File: src/rtl/scroll_feeder.sv
// rtl/scroll_feeder.sv - message buffer and sliding 4-nibble window feeding the scroll display register
// Optional feature macro: SCROLL_DIR_EN (adds in_DIR for right-scroll steps)
module scroll_feeder #(
    parameter int MSG_DEPTH = 16,
    parameter int PRESCALE  = 25000000
) (
    input  logic        in_CLK,
    input  logic        in_RST,
    input  logic        in_WR_EN,
    input  logic [3:0]  in_WR_ADDR,
    input  logic [3:0]  in_WR_DATA,
    input  logic [4:0]  in_LEN,
    input  logic        in_RUN,
`ifdef SCROLL_DIR_EN
    input  logic        in_DIR,
`endif
    output logic [15:0] out_D,
    output logic        out_EN,
    output logic [3:0]  out_POS
);

    localparam int AW = $clog2(MSG_DEPTH);
    localparam int PW = $clog2(PRESCALE);
    localparam logic [PW-1:0] PS_LAST = PW'(PRESCALE - 1);
    localparam logic [4:0]    DEPTH5  = 5'(MSG_DEPTH);

    typedef enum logic [1:0] {
        IDLE = 2'd0,
        FILL = 2'd1,
        RUN  = 2'd2
    } state_t;

    state_t        state_q;
    logic [3:0]    msg_q [MSG_DEPTH];
    logic [15:0]   out_d_q;
    logic          out_en_q;
    logic [3:0]    pos_q;
    logic [PW-1:0] presc_q;
    logic [1:0]    fill_cnt_q;
    logic [11:0]   shadow_q;
    logic [4:0]    len_q;

    logic [4:0]    len_clamp_d;
    logic [4:0]    fwd_sum_d;
    logic [4:0]    fwd_idx_d;
    logic [4:0]    pos_inc_d;
    logic [3:0]    fill_nib_d;
    logic [15:0]   step_win_d;
    logic [3:0]    step_pos_d;
`ifdef SCROLL_DIR_EN
    logic [4:0]    bwd_idx_d;
`endif

    // Effective length, wrap-aware neighbour indices and the next window for a step
    always_comb begin
        len_clamp_d = in_LEN;
        if (in_LEN < 5'd4) begin
            len_clamp_d = 5'd4;
        end else if (in_LEN > DEPTH5) begin
            len_clamp_d = DEPTH5;
        end

        // pos < L and L >= 4, so pos+4 < 2L and one subtraction suffices
        fwd_sum_d  = {1'b0, pos_q} + 5'd4;
        fwd_idx_d  = (fwd_sum_d >= len_q) ? (fwd_sum_d - len_q) : fwd_sum_d;
        pos_inc_d  = {1'b0, pos_q} + 5'd1;
        fill_nib_d = msg_q[AW'(fill_cnt_q)];

        step_win_d = {out_d_q[11:0], msg_q[fwd_idx_d[AW-1:0]]};
        step_pos_d = (pos_inc_d == len_q) ? 4'd0 : pos_inc_d[3:0];
`ifdef SCROLL_DIR_EN
        bwd_idx_d = (pos_q == 4'd0) ? (len_q - 5'd1) : ({1'b0, pos_q} - 5'd1);
        if (in_DIR) begin
            step_win_d = {msg_q[bwd_idx_d[AW-1:0]], out_d_q[15:4]};
            step_pos_d = bwd_idx_d[3:0];
        end
`endif
    end

    // Message buffer: one write per cycle in any state; reads elsewhere see the old value
    always_ff @(posedge in_CLK) begin
        if (in_RST) begin
            for (int i = 0; i < MSG_DEPTH; i++) begin
                msg_q[i] <= 4'd0;
            end
        end else if (in_WR_EN) begin
            msg_q[in_WR_ADDR[AW-1:0]] <= in_WR_DATA;
        end
    end

    // Scroll FSM: fill the first window, then step once per prescaler period
    always_ff @(posedge in_CLK) begin
        if (in_RST) begin
            state_q    <= IDLE;
            out_d_q    <= 16'd0;
            out_en_q   <= 1'b0;
            pos_q      <= 4'd0;
            presc_q    <= '0;
            fill_cnt_q <= 2'd0;
            shadow_q   <= 12'd0;
            len_q      <= 5'd4;
        end else begin
            out_en_q <= 1'b0;
            case (state_q)
                IDLE: begin
                    if (in_RUN) begin
                        state_q    <= FILL;
                        fill_cnt_q <= 2'd0;
                        pos_q      <= 4'd0;
                        presc_q    <= '0;
                        len_q      <= len_clamp_d;
                    end
                end
                FILL: begin
                    if (!in_RUN) begin
                        state_q <= IDLE;
                    end else begin
                        shadow_q   <= {shadow_q[7:0], fill_nib_d};
                        fill_cnt_q <= fill_cnt_q + 2'd1;
                        if (fill_cnt_q == 2'd3) begin
                            out_d_q  <= {shadow_q, fill_nib_d};
                            pos_q    <= 4'd0;
                            out_en_q <= 1'b1;
                            state_q  <= RUN;
                        end
                    end
                end
                RUN: begin
                    if (!in_RUN) begin
                        state_q <= IDLE;
                    end else if (presc_q == PS_LAST) begin
                        presc_q  <= '0;
                        out_d_q  <= step_win_d;
                        pos_q    <= step_pos_d;
                        out_en_q <= 1'b1;
                    end else begin
                        presc_q <= presc_q + PW'(1);
                    end
                end
                default: begin
                    state_q <= IDLE;
                end
            endcase
        end
    end

    assign out_D   = out_d_q;
    assign out_EN  = out_en_q;
    assign out_POS = pos_q;

endmodule
File: config.mk
export PLATFORM = asap7
export DESIGN_NAME = scroll_feeder
export DESIGN_NICKNAME = d
export VERILOG_FILES = /design/src/rtl/scroll_feeder.sv
export SDC_FILE = /design/constraint.sdc
export NUM_CORES = 1
export LEC_CHECK = 0
export BUFFER_PORTS_ARGS = -buffer_cell BUFx2_ASAP7_75t_R
export CAP_MARGIN = 20
export CORE_MARGIN = 2
export CORE_UTILIZATION = 30
export CORNER = TC
export CTS_BUF_LIST = BUFx2_ASAP7_75t_R
export DETAILED_ROUTE_END_ITERATION = 16
export PLACE_DENSITY = 0.55
export SLEW_MARGIN = 20
export SYNTH_ARGS = -nofsm -noshare
export SYNTH_HDL_FRONTEND = slang
export SYNTH_SLANG_ARGS = --single-unit
File: constraint.sdc
# times in ps, capacitances in fF
create_clock -name in_CLK -period 1440 [get_ports in_CLK]
set_input_delay 72 -clock in_CLK [delete_from_list [all_inputs] [get_ports in_CLK]]
set_output_delay 72 -clock in_CLK [all_outputs]
set_load 3 [all_outputs]
# --- After elaboration in Yosys (flattened, before gate mapping) ---
# Memory sizes are Yosys's and may differ from the RTL's. A register that Yosys moved wholly into a read port is not among the register bits.
# Cells that the tools add are included.
word_totals:
  register_bits: 67
  latch_bits: 0
  ramBits: 64
  mem_bits_ro: 0
  output_inout_bits: 21
  word_cells: 84
  memories: 1
op_classes:
  add_sub_neg: 5
  mul: 0
  div_mod_pow: 0
  n_lt_le_gt_ge: 3
  eq_ne: 12
  n_shift: 0
  muxes: 42
  n_bitwise: 0
  n_reduce_logical: 13
mem_list:
  columns: ["memory", "words", "width", "read_ports", "rd_clocked_by_memory_dff", "write_ports", "line_no", "rtl"]
  rows:
  - ["msg_q", 16, 4, 2, 1, 16, "34", "logic [3:0] msg_q [MSG_DEPTH];"]
ops:
  columns: ["cell", "n"]
  rows:
  - ["2-to-1 mux 25 bit", 3]
  - ["2-to-1 mux 16 bit", 4]
  - ["one-hot mux 25 bit (2 select lines)", 1]
  - ["2-to-1 mux 4 bit", 11]
  - ["one-hot mux 16 bit (2 select lines)", 1]
  - ["adder 25 x 1 -> 25 bit, second input constant", 1]
  - ["== test 25 bit, second input constant", 1]
  - ["2-to-1 mux 2 bit", 6]
  - ["!= test 2 bit, second input constant", 6]
  - ["one-hot mux 4 bit (3 select lines)", 1]
  - ["2-to-1 mux 1 bit", 10]
  - ["2-to-1 mux 5 bit", 2]
  - ["AND reduction 3 bit", 3]
  - ["one-hot mux 2 bit (3 select lines)", 1]
  - ["AND reduction 6 bit", 1]
  - ["nonzero test 2 bit", 3]
  - ["adder 4 x 1 -> 5 bit, second input constant", 1]
  - ["adder 4 x 3 -> 5 bit, second input constant", 1]
  - ["== test 5 bit", 1]
  - ["greater-or-equal comparator 5 bit", 1]
  - ["greater-than comparator 5 bit, second input constant", 1]
  - ["less-than comparator 5 x 3 -> 1 bit, second input constant", 1]
  - ["AND reduction 5 bit", 1]
  - ["== test 2 bit, second input constant", 2]
  - ["10 further kinds", 11]

# --- Longest topological paths before layout ---
# Gate-level depths: netlist of the first run.
# An unclocked memory read counts as a cell.
logic_depth:
  ltp_word: 7
  mapped_depth: 12
  mapped_depth_nobuf: 11

# --- Worst setup path before layout of the first run ---
# Ideal clock, no wire load.
synth_path:
  path_kind: "flip-flop to flip-flop"
  start: "reg pos_q[0], in the netlist out_POS[0]"
  end: "reg out_d_q[3], in the netlist out_D[3]"
  setup_time_ps: 6.8
  t_arrival_ps: 484.2
  path_slack_ps: 949.0
  stages_incl_launch_ff: 13
  period_less_slack_ps: 491.0
  cell_sequence: "DFFHQNx1 -> BUFx2 -> AND2x2 -> FAx1 -> AND2x2 -> OA211x2 -> OR4x1 -> AO31x2 -> BUFx6f -> BUFx6f -> OA211x2 -> OR5x1 -> AO33x2"
synth_between:
  elab_chain_len: 7
  elab_cells_between_ends: 8
  classes_between: "add/sub (2); order compare (1); mux (4); memory (1)"
synth_lines:
  columns: ["item", "line_no", "rtl"]
  rows:
  - ["from (decl)", "37", "logic [3:0] pos_q;"]
  - ["from (signal assigned)", "134", "pos_q <= step_pos_d;"]
  - ["adder 4 x 3 -> 5 bit *", "64", "fwd_sum_d = {1'b0, pos_q} + 5'd4;"]
  - ["subtractor 4 bit or greater-or-equal comparator 5 bit (tied branches)", "65", "fwd_idx_d = (fwd_sum_d >= len_q) ? (fwd_sum_d - len_q) : fwd_sum_d;"]
  - ["2-to-1 mux 4 bit *", "65", null]
  - ["memory (16 x 4 bit) *", null, null]
  - ["2-to-1 mux 16 bit *", "131", "end else if (presc_q == PS_LAST) begin"]
  - ["2-to-1 mux 16 bit *", "129", "if (!in_RUN) begin"]
  - ["one-hot mux 16 bit (2 select lines) *", "104", "case (state_q)"]
  - ["to (signal assigned)", "121", "out_d_q <= {shadow_q, fill_nib_d};"]
  - ["to (signal assigned)", "133", "out_d_q <= step_win_d;"]
  - ["to (decl)", "35", "logic [15:0] out_d_q;"]
# Every way passes the cells marked *; elsewhere a longest branch is shown, timed or not. The select of a mux whose other input is x is not followed.
# A chain may end at the register's enable or synchronous reset.

# --- Worst setup path after layout of the first run ---
layout_path:
  start: "reg pos_q[0], in the netlist out_POS[0]"
  end: "reg out_d_q[0], in the netlist out_D[0]"
# The elaborated chain is that of the path after synthesis.

==> results of run 1 <==
-- per-layer routing --
metal  vias up  GRT usage (%)  part of all wire (%)  routed length [um]
M1        2965              -                     -                   -
M6           0              0                     0                   0
M4          37           1.51                   6.2                 141
M5           0           1.01                   1.8                  42
M3         305           10.4                    48                1090
M7           -              0                     0                   0
M2        4045           13.3                    44                1010
-- what timing repair did --
item	4_1_cts	5_1_grt
setup buffers	0	0
hold buffers	1	1
endpoints found under the hold margin	1	1
resized for setup	0	0
-- placed cells by master, fill, tap and decap left out, types with 3 or more instances in the layout --
master | netlist | layout
AND2x2 | 19 | 19
AND3x1 | 23 | 23
AND4x1 | 9 | 9
AO21x1 | 55 | 55
AO31x2 | 3 | 3
AO32x1 | 15 | 15
AO33x2 | 10 | 10
AOI211x1 | 13 | 13
AOI21x1 | 14 | 14
BUFx2 | 51 | 57
BUFx3 | 1 | 4
DFFHQNx1 | 133 | 133
INVx1 | 104 | 104
INVx2 | 3 | 10
INVx3 | 2 | 4
NAND2x1 | 85 | 85
NOR2x1 | 16 | 16
OA211x2 | 66 | 66
OA21x2 | 56 | 56
OAI21x1 | 43 | 43
OR2x2 | 22 | 22
OR3x1 | 53 | 53
OR4x1 | 18 | 18
OR5x1 | 4 | 4
XNOR2x2 | 9 | 9
-- state kept, by name (all words and copies together), names as in the netlist, named ones only --
signal      count
msg_q          64
presc_q        25
out_D          16
shadow_q       12
len_q           5
out_POS         4
fill_cnt_q      2
state_q         2
out_EN          1
-- stage by stage --
stage	instance area, um^2	instances	utilization [%]	total power [mW]	hold WS [ps]
5_1_grt	110	998	32.2	0.201	3.63
6_report	110	998	32.2	0.195	13.1
3_3_place_gp	108	965	31.5	0.143	58.6
4_1_cts	110	997	32.2	0.196	0.985
3_5_place_dp	108	965	31.5	0.143	58.3
2_1_floorplan	105	845	-	0.139	56.4
-- layout make-up --
cell class | instances | share of cell area [%]
clock buffer | 19 | 1.26
clock inverter | 12 | 0.755
inverter | 109 | 4.42
multi-input combinational | 547 | 51.9
sequential | 133 | 35.2
tap | 136 | 3.60
timing repair buffer | 42 | 2.83
-- final timing paths --
check                                start         end  slack [ps]  depth (start not counted)
worst max-delay path            out_POS[0]    out_D[0]         827                         11
worst min-delay path                in_RUN  state_q[0]          13                          2
worst max register to register  out_POS[0]    out_D[0]         827                         11
worst min register to register   out_D[14]   out_D[14]          57                          1
-- power by group through the flow --
stage               clock [mW]  combinational [mW]  sequential, mW
floorplan                    0              0.0205           0.119
global placement             0              0.0231           0.120
detailed placement           0              0.0231           0.120
CTS                     0.0584              0.0232           0.115
global route            0.0620              0.0244           0.115
finish                  0.0573              0.0231           0.115
-- cells by family after synthesis --
kind of cell / count (synthesis)
xor+xnor: 12
buf+inv: 165
fa+ha+maj: 1
compound gates: 283
simple gates: 251
flops: 133
==> summary.md, run 1 <==
| Metric | Value |
|---|---|
| Status | completed |
| First-pass GRT wire length | 3560 um |
| Startpoint Class | register |
| Clock slew seen by the registers of the worst setup and hold paths | 37 ps |
| Full die area | 516 um^2 |
| Count of final max-slew check failures | 0 |
| RSZ-0062 raised after global routing | false |
| Nets | 868 |
| Commonest cells post-synth | 133 x DFFHQNx1, 104 x INVx1, 85 x NAND2x1 |
| Worst-path maximum fanout | 64 |
| DP Wirelength | 1600 um |
| Fmax | 1630 MHz |
| Clock share of power | 29.4% |
| Num rows | 68 |
| Ys async rst share | 0% |
| Post-place setup slack | 846 ps |
| Core area | 342 um^2 |
| Psw | 0.0573 mW |
| Simple logic cell fraction of the synthesized area | 21.5% |
| Sequential share of power | 58.8% |
| Synth-to-Final Area Change | 4.67% |
| Skew final | 7.36 ps |
| WS Path Type | register to register |
| Root buffer cell | BUFx2 |
| Worst Hold Class | input port to register |
| Syn. warnings | 1 |
| Int Power | 0.138 mW |
| Post-Syn Instances | 845 |
| Prevailing post-synth register cell | DFFHQNx1 |
| Routed wire per std cell | 2.29 um |
| Input/output buffers | 37 |
| Fraction of the mapped netlist area in adder cells | 0.194% |
| XOR/XNOR Fraction of Synth Area | 1.84% |
| Crit path DAT | 696 ps |
| Total global-route track usage | 5.38% |
| Largest net degree at the start of global routing | 65 |
| Worst path cell trace | AND2x2 -> FAx1 -> AND2x2 -> OA211x2 -> OR4x1 -> AO31x2 -> BUFx3 -> OR2x2 -> AO33x2 -> OR4x1 -> AO33x2 |
| Vias in the first global route | 6,463 |
| LEAKAGE | 103 nW |
| Peak VDD IR | 0.544 mV |
| Die width | 22.7 um |
| Clk sinks | 133 |
| Max-cap viol count | 0 |
| Slew headroom | 35.4% |
| Clk buf depth | 2 |
| Drt drc | 0 |
| DR iter-0 viols | 243 |
| Synth area leader | DFFHQNx1 |
| Routed WL | 2290 um |
| Crit path required time | 1522 ps |
| CP endpoint kind | register |
| CTS tree | done |
| Tcrit/Tclk final | 42.6% |
| Share of layout cells above drive strength 1 | 31.3% |
| Yosys reg bits | 133 |
| Total number of vias | 7,352 |
| Cell area power density | 1770 mW/mm^2 |
| Sw frac | 29.4% |
| Die Height | 22.7 um |
| Multi-input gate area | 57.2 um^2 |
| Initial Util | 30.8% |
| Layout fillers | 1,616 |
| Total global routing overflow | 0 |
| Total CTS buffers | 17 |
| Crit path time final | 613 ps |
| Worst-Margin Slew | 207 ps |
| Final Hold Vio Count | 0 |
| Total negative slack | 0 ps |
| Synth area leaders | DFFHQNx1 37%, OA211x2 7.3%, NAND2x1 7.1%, OA21x2 5.4%, OAI21x1 4.8% |
| Delay-heaviest family, CP | simple AND/OR/NAND/NOR gates |
| # diodes | 0 |
| Combinational share of power | 11.8% |
| Post-synth cell types | 35 |
| Compound-Gate Fraction of Synth Area | 30.8% |
| Slowest-stage cell, CP | DFFHQNx1 |
| Post-synth top area share | 36.9% |
| Sequential fraction of the synthesis area | 36.9% |
| H-tree depth | 4 |
| Drt pass-1 iters | 4 |
| Register area | 38.8 um^2 |
| Slowest Stage Delay on Critical Path | 94 ps |
| Final setup vio count | 0 |
| Gpl congestion | 0.541 |
| Syn nets | 863 |
| Io pins | 38 |
| Final ANT Viol Nets | 0 |
| Final setup margin | 827 ps |
| Vias per cell | 7.37 |
| Cell with the most instances after synthesis | DFFHQNx1 |
| Buf/Inv on CP | 1 |
| Combinational family with the most area after synthesis | compound AO/OA/AOI/OAI gates |
| Avg Cell Area, Syn | 0.124 um^2 |
| Cell Area, Synth | 105 um^2 |
| Worst skew pair latency | 85 ps |
No activity file was read; power rests on OpenSTA's default activity.
==> run 2, diff against run 1 <==
PLACE_DENSITY = 0.57   (was 0.55)
clock period = 550 ps   (was 1440 ps; I/O delays follow)
==> summary.md, run 2 (synthesized netlist as in run 1, its figures left out) <==
| Metric | Value |
|---|---|
| Nets | 895 (was 868) |
| Num rows | 68 (unchanged) |
| # diodes | 0 (unchanged) |
| Count of final max-slew check failures | 0 (unchanged) |
| Util after Layout | 32.8% (was 32.2%) |
| Slowest-stage cell, CP | DFFHQNx1 (unchanged) |
| Fmax | 1920 MHz (was 1630 MHz) |
| RSZ-0062 raised after global routing | false (unchanged) |
| Routed wire per std cell | 2.24 um (was 2.29 um) |
| Worst skew pair latency | 84 ps (was 85 ps) |
| Gpl congestion | 0.557 (was 0.541) |
| LEAKAGE | 106 nW (was 103 nW) |
| Worst Hold Class | input port to register (unchanged) |
| Hold path depth | 3 (was 2) |
| Status | completed (unchanged) |
| Vias in the first global route | 6,464 (was 6,463) |
| Final setup vio count | 0 (unchanged) |
| Final ANT Viol Nets | 0 (unchanged) |
| Tcrit/Tclk final | 94.7% (was 42.6%) |
| Initial Util | 30.8% (unchanged) |
| Drt pass-1 iters | 4 (unchanged) |
| Worst-Margin Slew | 175 ps (was 207 ps) |
| Crit Reg-Reg Startpoint | len_q[0] (was out_POS[0]) |
| Total CTS buffers | 17 (unchanged) |
| Slew headroom | 45.4% (was 35.4%) |
| First-pass GRT wire length | 3500 um (was 3560 um) |
| Full die area | 516 um^2 (unchanged) |
| WS Path Type | register to register (unchanged) |
| Worst-case reg-to-reg path depth | 13 (was 11) |
| Crit path time final | 521 ps (was 613 ps) |
| Root buffer cell | BUFx2 (unchanged) |
| Clk buf depth | 2 (unchanged) |
| Hold_sp | in_WR_DATA[1] (was in_RUN) |
| Commonest non-fill, non-tap cell in the layout | DFFHQNx1 (unchanged) |
| Total global routing overflow | 0 (unchanged) |
| Startpoint Class | register (unchanged) |
| Cell area power density | 4510 mW/mm^2 (was 1770 mW/mm^2) |
| Hold endpoint | msg_q[12][1] (was state_q[0]) |
| Slowest Stage Delay on Critical Path | 70 ps (was 94 ps) |
| Most flops, register | msg_q (unchanged) |
| Drt drc | 0 (unchanged) |
| Routed WL | 2290 um (about the same) |
| Total negative slack | 0 ps (unchanged) |
| # resized after CTS | 0 (unchanged) |
| Largest net degree at the start of global routing | 77 (was 65) |
| Die Height | 22.7 um (unchanged) |
| CTS tree | done (unchanged) |
| Commonest cells after routing, fill and taps aside | 133 x DFFHQNx1, 104 x INVx1, 85 x NAND2x1, 76 x BUFx2, 66 x OA211x2 (was 133 x DFFHQNx1, 104 x INVx1, 85 x NAND2x1, 66 x OA211x2, 57 x BUFx2) |
| Total global-route track usage | 5.30% (was 5.38%) |
| Peak VDD IR | 1.44 mV (was 0.544 mV) |
| Synth-to-Final Area Change | 6.51% (was 4.67%) |
| DP Wirelength | 1600 um (about the same) |
| H-tree depth | 4 (unchanged) |
| Total number of vias | 7,519 (was 7,352) |
| Clock slew seen by the registers of the worst setup and hold paths | 36 ps (was 37 ps) |
| Input/output buffers | 37 (unchanged) |
| Clk sinks | 133 (unchanged) |
| Crit path required time | 630 ps (was 1522 ps) |
| CP endpoint kind | register (unchanged) |
| Share of layout cells above drive strength 1 | 33.2% (was 31.3%) |
| Max-cap viol count | 0 (unchanged) |
| Worst-path maximum fanout | 27 (was 64) |
| Worst hold slack | 7.71 ps (was 13.1 ps) |
| Io pins | 38 (unchanged) |
| Max FFs per register | 64 (unchanged) |
| Worst path cell trace | INVx2 -> AND2x2 -> FAx1 -> BUFx3 -> AND2x2 -> OA211x2 -> OR4x1 -> AO31x2 -> BUFx6f -> OR2x2 -> AO33x2 -> OR4x1 -> AO33x2 (was AND2x2 -> FAx1 -> AND2x2 -> OA211x2 -> OR4x1 -> AO31x2 -> BUFx3 -> OR2x2 -> AO33x2 -> OR4x1 -> AO33x2) |
| Crit path DAT | 601 ps (was 696 ps) |
| Die width | 22.7 um (unchanged) |
| Vias per cell | 7.36 (was 7.37) |
| Final Hold Vio Count | 0 (unchanged) |
| Flop-to-flop setup slack | 29 ps (was 827 ps) |
| Core area | 342 um^2 (unchanged) |
| Skew final | 8.08 ps (was 7.36 ps) |
| DR iter-0 viols | 198 (was 243) |
| RR Endpoint | out_D[2] (was out_D[0]) |
-- run 2: cell types whose count changed in the layout (fill, tap and decap cells not counted), sizes merged --
cell,before,now
INV,121,118
BUF,61,88
-- run 2: worst max-delay path by stage --
stage / startpoint / to / slack, ps / cells past startpoint
after floorplan: out_POS[0] / out_D[3] / 59 / 12
after global placement: len_q[0] / out_D[3] / 22 / 11
after detailed placement: len_q[0] / out_D[3] / 16 / 11
after CTS: len_q[0] / out_D[3] / 7 / 11
after global routing: len_q[0] / out_D[3] / 17 / 12
final: len_q[0] / out_D[2] / 29 / 13
-- run 2: layer usage --
layer / track usage, % / vias up / wire length (um) / share of wire [%]
M7: 0 / - / 0 / 0
M5: 0.998 / 0 / 38 / 1.7
M1: - / 3015 / - / -
M6: 0 / 0 / 0 / 0
M2: 13.0 / 4130 / 990 / 43
M4: 1.47 / 37 / 145 / 6.3
M3: 10.3 / 337 / 1110 / 49
-- run 2: power by group --
group | switching [mW] | internal [mW] | total [mW]
sequential | 0.00616 | 0.293 | 0.299
combinational | 0.0364 | 0.0275 | 0.0640
clock | 0.103 | 0.0392 | 0.142
total | 0.145 | 0.360 | 0.505
-- run 2: per-stage QoR --
stage	cells	area (um^2)	setup slack [ps]	power [mW]
after floorplan	845	105	59.0	0.364
after global placement	972	108	21.6	0.374
after detailed placement	972	108	16.3	0.374
after CTS	1019	112	7.25	0.507
after global routing	1022	112	16.8	0.520
final	1022	112	29.3	0.505
-- run 2: cell type report --
cell class	instances	area (um^2)
tap	136	3.97
sequential	133	38.8
multi-input combinational	547	57.2
clock inverter	9	0.569
inverter	109	4.87
fill	1629	230
clock buffer	19	1.39
timing repair buffer	69	5.32
-- run 2: timing repair --
action | 4_1_cts | 5_1_grt
endpoints found under the hold margin | 73 | 6
setup buffers | 0 | 1
hold buffers | 19 | 2
setup endpoints to repair | 0 | 4
-- run 2: worst max-delay path: cells and delay by family, from the launching register on --
family,cells,cell delay [ps]
simple gates,5,155
compound gates,4,150
fa+ha+maj,1,41
buf+inv,3,91
flops,1,70
==> run 3, diff against run 2 <==
CORE_MARGIN = 1   (was 2)
SETUP_SLACK_MARGIN = 30.0   (was not set)
==> summary.md, run 3 (synthesized netlist as in run 1, its figures left out) <==
| Metric | Value |
|---|---|
| Count of final max-slew check failures | 0 (unchanged) |
| Total number of vias | 7,571 (was 7,519) |
| Drt pass-1 iters | 4 (unchanged) |
| Hold path depth | 5 (was 3) |
| Cell area power density | 4660 mW/mm^2 (was 4510 mW/mm^2) |
| Core area | 348 um^2 (was 342 um^2) |
| Final setup vio count | 0 (unchanged) |
| Routed WL | 2250 um (was 2290 um) |
| Flop-to-flop setup slack | 37 ps (was 29 ps) |
| Worst Hold Class | input port to register (unchanged) |
| Commonest cells after routing, fill and taps aside | 133 x DFFHQNx1, 104 x INVx1, 85 x NAND2x1, 83 x BUFx2, 66 x OA211x2 (was 133 x DFFHQNx1, 104 x INVx1, 85 x NAND2x1, 76 x BUFx2, 66 x OA211x2) |
| Final ANT Viol Nets | 0 (unchanged) |
| Total CTS buffers | 17 (unchanged) |
| Worst-Margin Slew | 161 ps (was 175 ps) |
| DP Wirelength | 1580 um (was 1600 um) |
| Status | completed (unchanged) |
| Drt drc | 0 (unchanged) |
| Max FFs per register | 64 (unchanged) |
| Total negative slack | 0 ps (unchanged) |
| CTS tree | done (unchanged) |
| Vias per cell | 7.29 (was 7.36) |
| Input/output buffers | 37 (unchanged) |
| Crit path time final | 514 ps (was 521 ps) |
| Vias in the first global route | 6,704 (was 6,464) |
| Max-cap viol count | 0 (unchanged) |
| Most flops, register | msg_q (unchanged) |
| Clk sinks | 133 (unchanged) |
| Root buffer cell | BUFx2 (unchanged) |
| Full die area | 430 um^2 (was 516 um^2) |
| Initial Util | 30.2% (was 30.8%) |
| Worst-path maximum fanout | 42 (was 27) |
| DR iter-0 viols | 194 (was 198) |
| RSZ-0062 raised after global routing | false (unchanged) |
| Startpoint Class | register (unchanged) |
| LEAKAGE | 108 nW (was 106 nW) |
| Crit path DAT | 598 ps (was 601 ps) |
| Crit path required time | 635 ps (was 630 ps) |
| Commonest non-fill, non-tap cell in the layout | DFFHQNx1 (unchanged) |
| Register area | 38.8 um^2 (unchanged) |
| Clock slew seen by the registers of the worst setup and hold paths | 42 ps (was 36 ps) |
| WS Path Type | register to register (unchanged) |
| RR Endpoint | out_D[2] (unchanged) |
| Clk buf depth | 2 (unchanged) |
| Layout fillers | 1,636 (was 1,629) |
| Slew headroom | 49.8% (was 45.4%) |
| Final Hold Vio Count | 0 (unchanged) |
| Crit Reg-Reg Startpoint | len_q[0] (unchanged) |
| Routed wire per std cell | 2.16 um (was 2.24 um) |
| Gpl congestion | 0.560 (was 0.557) |
| Total global routing overflow | 0 (unchanged) |
| Skew final | 9.45 ps (was 8.08 ps) |
| Die Height | 20.7 um (was 22.7 um) |
| Peak VDD IR | 1.39 mV (was 1.44 mV) |
| H-tree depth | 4 (unchanged) |
| Hold_sp | in_LEN[4] (was in_WR_DATA[1]) |
| Tot Pwr | 0.530 mW (was 0.505 mW) |
| Num rows | 69 (was 68) |
| Share of layout cells above drive strength 1 | 34.2% (was 33.2%) |
| # resized after CTS | 0 (unchanged) |
| Total global-route track usage | 6.35% (was 5.30%) |
| Synth-to-Final Area Change | 8.04% (was 6.51%) |
| # diodes | 0 (unchanged) |
| Io pins | 38 (unchanged) |
| First-pass GRT wire length | 3520 um (was 3500 um) |
| Hold endpoint | len_q[4] (was msg_q[12][1]) |
| Largest net degree at the start of global routing | 52 (was 77) |
| Worst skew pair latency | 88 ps (was 84 ps) |
| Tcrit/Tclk final | 93.4% (was 94.7%) |
| Worst-case reg-to-reg path depth | 13 (unchanged) |
| CP endpoint kind | register (unchanged) |
| Die width | 20.7 um (was 22.7 um) |
| Fmax | 1950 MHz (was 1920 MHz) |
| Nets | 905 (was 895) |
| Multi-input gate area | 57.2 um^2 (unchanged) |
-- run 3: cell count changes in the layout (fill, tap and decap cells not counted), sizes merged --
cell / change
BUF: +8
INV: +5
CKINVDC: +1
-- run 3: worst max-delay path by stage --
| stage | start | end | slack (ps) |
|---|---|---|---|
| 2_1_floorplan | out_POS[0] | out_D[3] | 59 |
| 3_3_place_gp | len_q[0] | out_D[1] | 30 |
| 3_5_place_dp | len_q[0] | out_D[1] | 23 |
| 4_1_cts | len_q[0] | out_D[1] | 40 |
| 5_1_grt | len_q[0] | out_D[1] | 29 |
| 6_report | len_q[0] | out_D[2] | 37 |
-- run 3: worst max-delay path: stages, from the launching register on --
cell and delay (ps):
DFFHQNx1 70, INVx2 22, AND2x2 29, FAx1 45, BUFx3 26, AND2x2 19
OA211x2 35, OR4x1 40, AO31x2 25, BUFx6f 30, OR2x2 36, AO33x2 41
OR4x1 37, AO33x2 40
-- run 3: layout make-up --
type | count | share of cell area, %
clock inverter | 15 | 1.33
clock buffer | 17 | 1.09
tap | 138 | 3.54
sequential | 133 | 34.1
timing repair buffer | 79 | 5.34
inverter | 109 | 4.28
multi-input combinational | 547 | 50.3
-- run 3: timing repair --
action | 4_1_cts | 5_1_grt
gates cloned | 0 | 0
hold buffers | 24 | 6
endpoints found under the setup margin | 3 | 3
pin swaps | 1 | 0
endpoints found under the hold margin | 73 | 36
setup buffers | 1 | 1
-- run 3: per-stage QoR --
step	hold slack (ps)	setup slack (ps)	cell area (um^2)	std cells	util, %
3_3_place_gp	53.7	30.4	109	974	31.2
4_1_cts	0.520	39.9	113	1031	32.5
6_report	7.97	36.5	114	1038	32.7
3_5_place_dp	53.7	22.6	109	974	31.2
5_1_grt	0.807	28.9	114	1038	32.7
2_1_floorplan	34.5	59.0	105	845	-
-- run 3: power by group --
| part | total [mW] | internal, mW | switching, mW |
|---|---|---|---|
| Clock | 0.166 | 0.0448 | 0.121 |
| Combinational | 0.0652 | 0.0284 | 0.0367 |
| Sequential | 0.299 | 0.293 | 0.00618 |
| Total | 0.530 | 0.366 | 0.164 |
-- run 3: per-layer routing --
| metal | wire length, um | GRT usage (%) |
|---|---|---|
| M2 | 999 | 15.6 |
| M3 | 1100 | 12.5 |
| M5 | 33 | 1.06 |
| M7 | 0 | 0 |
| M6 | 0 | 0 |
| M4 | 111 | 1.64 |
